===== src/rtl/dice_roll_tracker.sv =====
// dice_roll_tracker: captures dice_generator results after each roll
// and keeps roll/face/streak statistics.
// Ports: clk, reset (async, active-low), roll, dice_value[2:0], clear,
//   face_sel[2:0] -> sample_valid, last_value[2:0], roll_count,
//   face_count, streak_len[3:0], double_pulse, invalid_flag.
// Optional: define DICE_TRACKER_SUM_EN for the sum_total accumulator.
module dice_roll_tracker #(
  parameter int CNT_W = 8
) (
  input  logic             clk,
  input  logic             reset,
  input  logic             roll,
  input  logic [2:0]       dice_value,
  input  logic             clear,
  input  logic [2:0]       face_sel,
  output logic             sample_valid,
  output logic [2:0]       last_value,
  output logic [CNT_W-1:0] roll_count,
  output logic [CNT_W-1:0] face_count,
  output logic [3:0]       streak_len,
  output logic             double_pulse,
  output logic             invalid_flag
`ifdef DICE_TRACKER_SUM_EN
  ,
  output logic [CNT_W+2:0] sum_total
`endif
);

  localparam logic [1:0] IDLE    = 2'd0;
  localparam logic [1:0] ROLLING = 2'd1;
  localparam logic [1:0] SETTLE  = 2'd2;

  localparam logic [CNT_W-1:0] CMAX = {CNT_W{1'b1}};

  logic [1:0]       state_q, state_d;
  logic             sv_q, sv_d;
  logic             dp_q, dp_d;
  logic [2:0]       last_q, last_d;
  logic [CNT_W-1:0] cnt_q, cnt_d;
  logic [CNT_W-1:0] face_q [1:6];
  logic [CNT_W-1:0] face_d [1:6];
  logic [3:0]       streak_q, streak_d;
  logic             inv_q, inv_d;
  logic             cap;
  logic             legal;

  assign cap   = (state_q == SETTLE);
  assign legal = (dice_value != 3'd0) && (dice_value != 3'd7);

  always_comb begin
    state_d = state_q;
    unique case (state_q)
      IDLE:    if (roll) state_d = ROLLING;
      ROLLING: if (!roll) state_d = SETTLE;
      SETTLE:  state_d = roll ? ROLLING : IDLE;
      default: state_d = IDLE;
    endcase
    if (clear) state_d = IDLE;
  end

  always_comb begin
    sv_d     = 1'b0;
    dp_d     = 1'b0;
    last_d   = last_q;
    cnt_d    = cnt_q;
    face_d   = face_q;
    streak_d = streak_q;
    inv_d    = inv_q;
    if (clear) begin
      last_d   = 3'd0;
      cnt_d    = '0;
      streak_d = 4'd0;
      inv_d    = 1'b0;
      for (int f = 1; f <= 6; f++) face_d[f] = '0;
    end else if (cap) begin
      sv_d = 1'b1;
      if (legal) begin
        last_d = dice_value;
        if (cnt_q != CMAX) cnt_d = cnt_q + CNT_W'(1);
        for (int f = 1; f <= 6; f++) begin
          if (dice_value == 3'(f) && face_q[f] != CMAX)
            face_d[f] = face_q[f] + CNT_W'(1);
        end
        // last_q is 0 after reset/clear, never equal to a legal value
        if (dice_value == last_q) begin
          dp_d = 1'b1;
          if (streak_q != 4'd15) streak_d = streak_q + 4'd1;
        end else begin
          streak_d = 4'd1;
        end
      end else begin
        inv_d    = 1'b1;
        streak_d = 4'd0;
      end
    end
  end

  always_ff @(posedge clk or negedge reset) begin
    if (!reset) begin
      state_q  <= IDLE;
      sv_q     <= 1'b0;
      dp_q     <= 1'b0;
      last_q   <= 3'd0;
      cnt_q    <= '0;
      streak_q <= 4'd0;
      inv_q    <= 1'b0;
      for (int f = 1; f <= 6; f++) face_q[f] <= '0;
    end else begin
      state_q  <= state_d;
      sv_q     <= sv_d;
      dp_q     <= dp_d;
      last_q   <= last_d;
      cnt_q    <= cnt_d;
      streak_q <= streak_d;
      inv_q    <= inv_d;
      for (int f = 1; f <= 6; f++) face_q[f] <= face_d[f];
    end
  end

  always_comb begin
    face_count = '0;
    for (int f = 1; f <= 6; f++) begin
      if (face_sel == 3'(f)) face_count = face_q[f];
    end
  end

  assign sample_valid = sv_q;
  assign double_pulse = dp_q;
  assign last_value   = last_q;
  assign roll_count   = cnt_q;
  assign streak_len   = streak_q;
  assign invalid_flag = inv_q;

`ifdef DICE_TRACKER_SUM_EN
  logic [CNT_W+2:0] sum_q, sum_d;
  logic [CNT_W+3:0] sum_ext;

  assign sum_ext = {1'b0, sum_q}
                 + {{(CNT_W+1){1'b0}}, dice_value};

  always_comb begin
    sum_d = sum_q;
    if (clear) begin
      sum_d = '0;
    end else if (cap && legal) begin
      sum_d = sum_ext[CNT_W+3] ? {(CNT_W+3){1'b1}}
                               : sum_ext[CNT_W+2:0];
    end
  end

  always_ff @(posedge clk or negedge reset) begin
    if (!reset) sum_q <= '0;
    else        sum_q <= sum_d;
  end

  assign sum_total = sum_q;
`endif

endmodule


===== config.mk =====
export PLATFORM = ihp-sg13g2
export DESIGN_NAME = dice_roll_tracker
export DESIGN_NICKNAME = d
export VERILOG_FILES = /design/src/rtl/dice_roll_tracker.sv
export SDC_FILE = /design/constraint.sdc
export NUM_CORES = 1
export LEC_CHECK = 0
export BUFFER_PORTS_ARGS = -buffer_cell sg13g2_buf_4
export CORE_ASPECT_RATIO = 0.7
export CORE_MARGIN = 18
export CORE_UTILIZATION = 60
export DETAILED_ROUTE_END_ITERATION = 10
export HOLD_SLACK_MARGIN = 0.05
export MAX_ROUTING_LAYER = Metal4
export PLACE_DENSITY_LB_ADDON = 0.05
export SKIP_CTS_REPAIR_TIMING = 1
export SLEW_MARGIN = 40
export SYNTH_ARGS = -nofsm -noshare
export SYNTH_HDL_FRONTEND = slang
export SYNTH_SLANG_ARGS = --single-unit

===== constraint.sdc =====
create_clock -name clk -period 1.2 [get_ports clk]
set_input_delay 0.12 -clock clk [delete_from_list [all_inputs] [get_ports clk]]
set_output_delay 0.12 -clock clk [all_outputs]
set_load 0.05 [all_outputs]

==> run metrics <==
status finished with violations; failing checks max-fanout violations, negative setup slack; Global Route Usage Sum 0.128; Worst setup SP type register; Max Slew Vio Count 0; dominant synthesized flop cell dfrbpq_1; max-fanout violation count 1; CTS Buffer Depth 2; Die Ht approximately 130 um; Routed WL roughly 15000 um; fin util 0.751; Final Instance Area 0.00913 mm^2; syn nets 493; DP Area 0.00821 mm^2; worst rel slew slack 0.857; Hold Path Class in2reg; via count between 3k and 4k; RSZ-0062 raised after global routing true; Worst VDD drop 5.53 mV; DRT Pass-1 Iters 5; initial antenna violation count 0; Post-DP HPWL 11500 um; clock tree sinks 68; initial drt markers ~270; critical path class reg2out; synth unique cells 30; Power Internal 4.22 mW; Core ar. 0.0121 mm^2; share of layout cells above drive strength 1 0.192; I/O Pins 36; WL/cell 25.5 um; FF+latch count, synth 68; Seq/Total Area, Yosys 0.440; H-tree depth 4; clock skew 0.00551 ns; largest net degree at the start of global routing 17; dominant cell by count in the synthesized netlist dfrbpq_1; Worst-Margin Slew 0.358 ns; combinational power share 0.059; Routed Antenna Nets 0; vias in the first global route 3899; area occupied by multi-input gates 0.00370 mm^2; Congestion Overflow GR 0; initial core utilization 0.623; Area growth, synth to finish 20.6%; CTS root buf buf_4; fin crit share 1.03; Setup WS post-layout -0.0338 ns; Post-Place Setup Slack -0.0380 ns; minimum clock period 1.23 ns; critical path endpoint category output port; area leader, netlist dfrbpq_1; clock insertion delay at the later pin of the skew report 0.33 ns; Reg power frac 0.608; fill cell count ~530; Reg area 0.00336 mm^2; Gate Count Post-Synth 483; first-pass GRT wire length 23900 um; crit-path max FO 6; Non-Filler Instances 600; Clock Pin Slew Worst Setup and Hold Paths 0.03 ns; Net Sw Power ~840 uW; most frequent cells after synthesis dfrbpq_1 (68), nor2_1 (43), a21oi_1 (40), inv_1 (33); fmax 810 MHz; synth top area cells dfrbpq_1 (44%), mux2_1 (6.7%), a21oi_1 (4.8%); DRC 0; Power Density 555 mW/mm^2; placed cell count 553; Synthesis Warnings 1; TritonCTS Buffers 17; Req. time, crit path roughly 1.1 ns; Net count, final 600; die width 170 um; Post-Syn Area 0.00757 mm^2; CTS tree done; # Taps 0; WP data arrival 1.11 ns; sw frac 0.166; DIE AREA approximately 0.022 mm^2; vias per cell 6.65; RD Place Congestion 0.630; setup violators final 3; synthesized area per cell 15.7 um^2; Lkg Pwr 250 nW; maxcap violations 0; port bufs 35; Hold Fails Final Rpt 0; Rows 24; ANT cells 0; Yosys top cell area share 0.440; Clock power frac 0.333
[through the flow]
stage	TNS [ns]	hold WS (ns)	power (mW)
after floorplan	0	0.180	3.27
after global placement	-0.0823	0.285	3.37
after detailed placement	-0.153	0.282	3.38
after CTS	-0.698	-0.0694	5.07
after global routing	-0.606	0.0886	5.22
final	-0.0691	0.0988	5.07
[sequential cells by signal (all words and copies together) (netlist names)]
signal        count
streak_len        4
state_q           2
last_value        3
double_pulse      1
roll_count        8
face_q           48
sample_valid      1
invalid_flag      1
[layout by cell type (no fill, tap or decap), drive strengths merged, types with 12 or more instances in the layout]
cell | netlist | routed
nor3 | 29 | 29
nor2b | 23 | 23
and3 | 12 | 12
buf | 38 | 139
nand4 | 21 | 21
inv | 33 | 45
o21ai | 16 | 16
nor4 | 16 | 16
mux2 | 28 | 28
dfrbpq | 68 | 68
nand3 | 24 | 24
nor2 | 43 | 43
a221oi | 17 | 17
nand2 | 28 | 28
a21oi | 40 | 40
[cell type report]
type / instances / share of cell area
multi-input cells: 344 / 0.405
repair buffers: 126 / 0.156
flip-flops and latches: 68 / 0.368
inverters: 33 / 0.0215
clock buffers: 17 / 0.0429
clock inverters: 12 / 0.00715
[power groups by stage]
stage / combinational [mW] / sequential, mW / clock [mW]
6_report: 0.297 / 3.08 / 1.69
4_1_cts: 0.267 / 3.08 / 1.72
3_5_place_dp: 0.266 / 3.11 / 0
5_1_grt: 0.320 / 3.08 / 1.83
3_3_place_gp: 0.260 / 3.11 / 0
2_1_floorplan: 0.155 / 3.12 / 0
[cell families (layout without fill, tap and decap cells)]
family,after synthesis,after routing,share of synthesized area
flops,68,68,0.440
mux,28,28,0.0671
buf+inv,71,188,0.0815
compound gates,84,84,0.116
xor+xnor,3,3,0.00575
simple gates,229,229,0.290
[metal layers]
| layer | routed length, um | GRT usage | vias up |
|---|---|---|---|
| Metal5 | 0 | - | - |
| Metal4 | 635 | 0.00161 | 0 |
| Metal3 | 7330 | 0.166 | 141 |
| Metal2 | 7350 | 0.207 | 1840 |
| Metal1 | - | - | 2008 |
[final timing paths]
path                                 end           from  depth (start not counted)  slack, ns
min reg2reg                 invalid_flag   invalid_flag                          2       0.30
min in group asynchronous      face_q[8]          reset                          2       0.37
max reg2reg                   face_q[38]     face_q[34]                          6       0.05
max in group asynchronous     face_q[32]          reset                          4       0.43
min                        last_value[0]  dice_value[0]                          4        0.1
max                        face_count[0]     face_q[40]                          5      -0.03
[critical path, stage by stage (launching register included)]
cell,delay [ns]
dfrbpq_1,0.24
inv_1,0.08
o21ai_1,0.13
a221oi_1,0.12
a21oi_2,0.11
buf_8,0.11
Note: power is estimated with default switching activity, not from simulation.
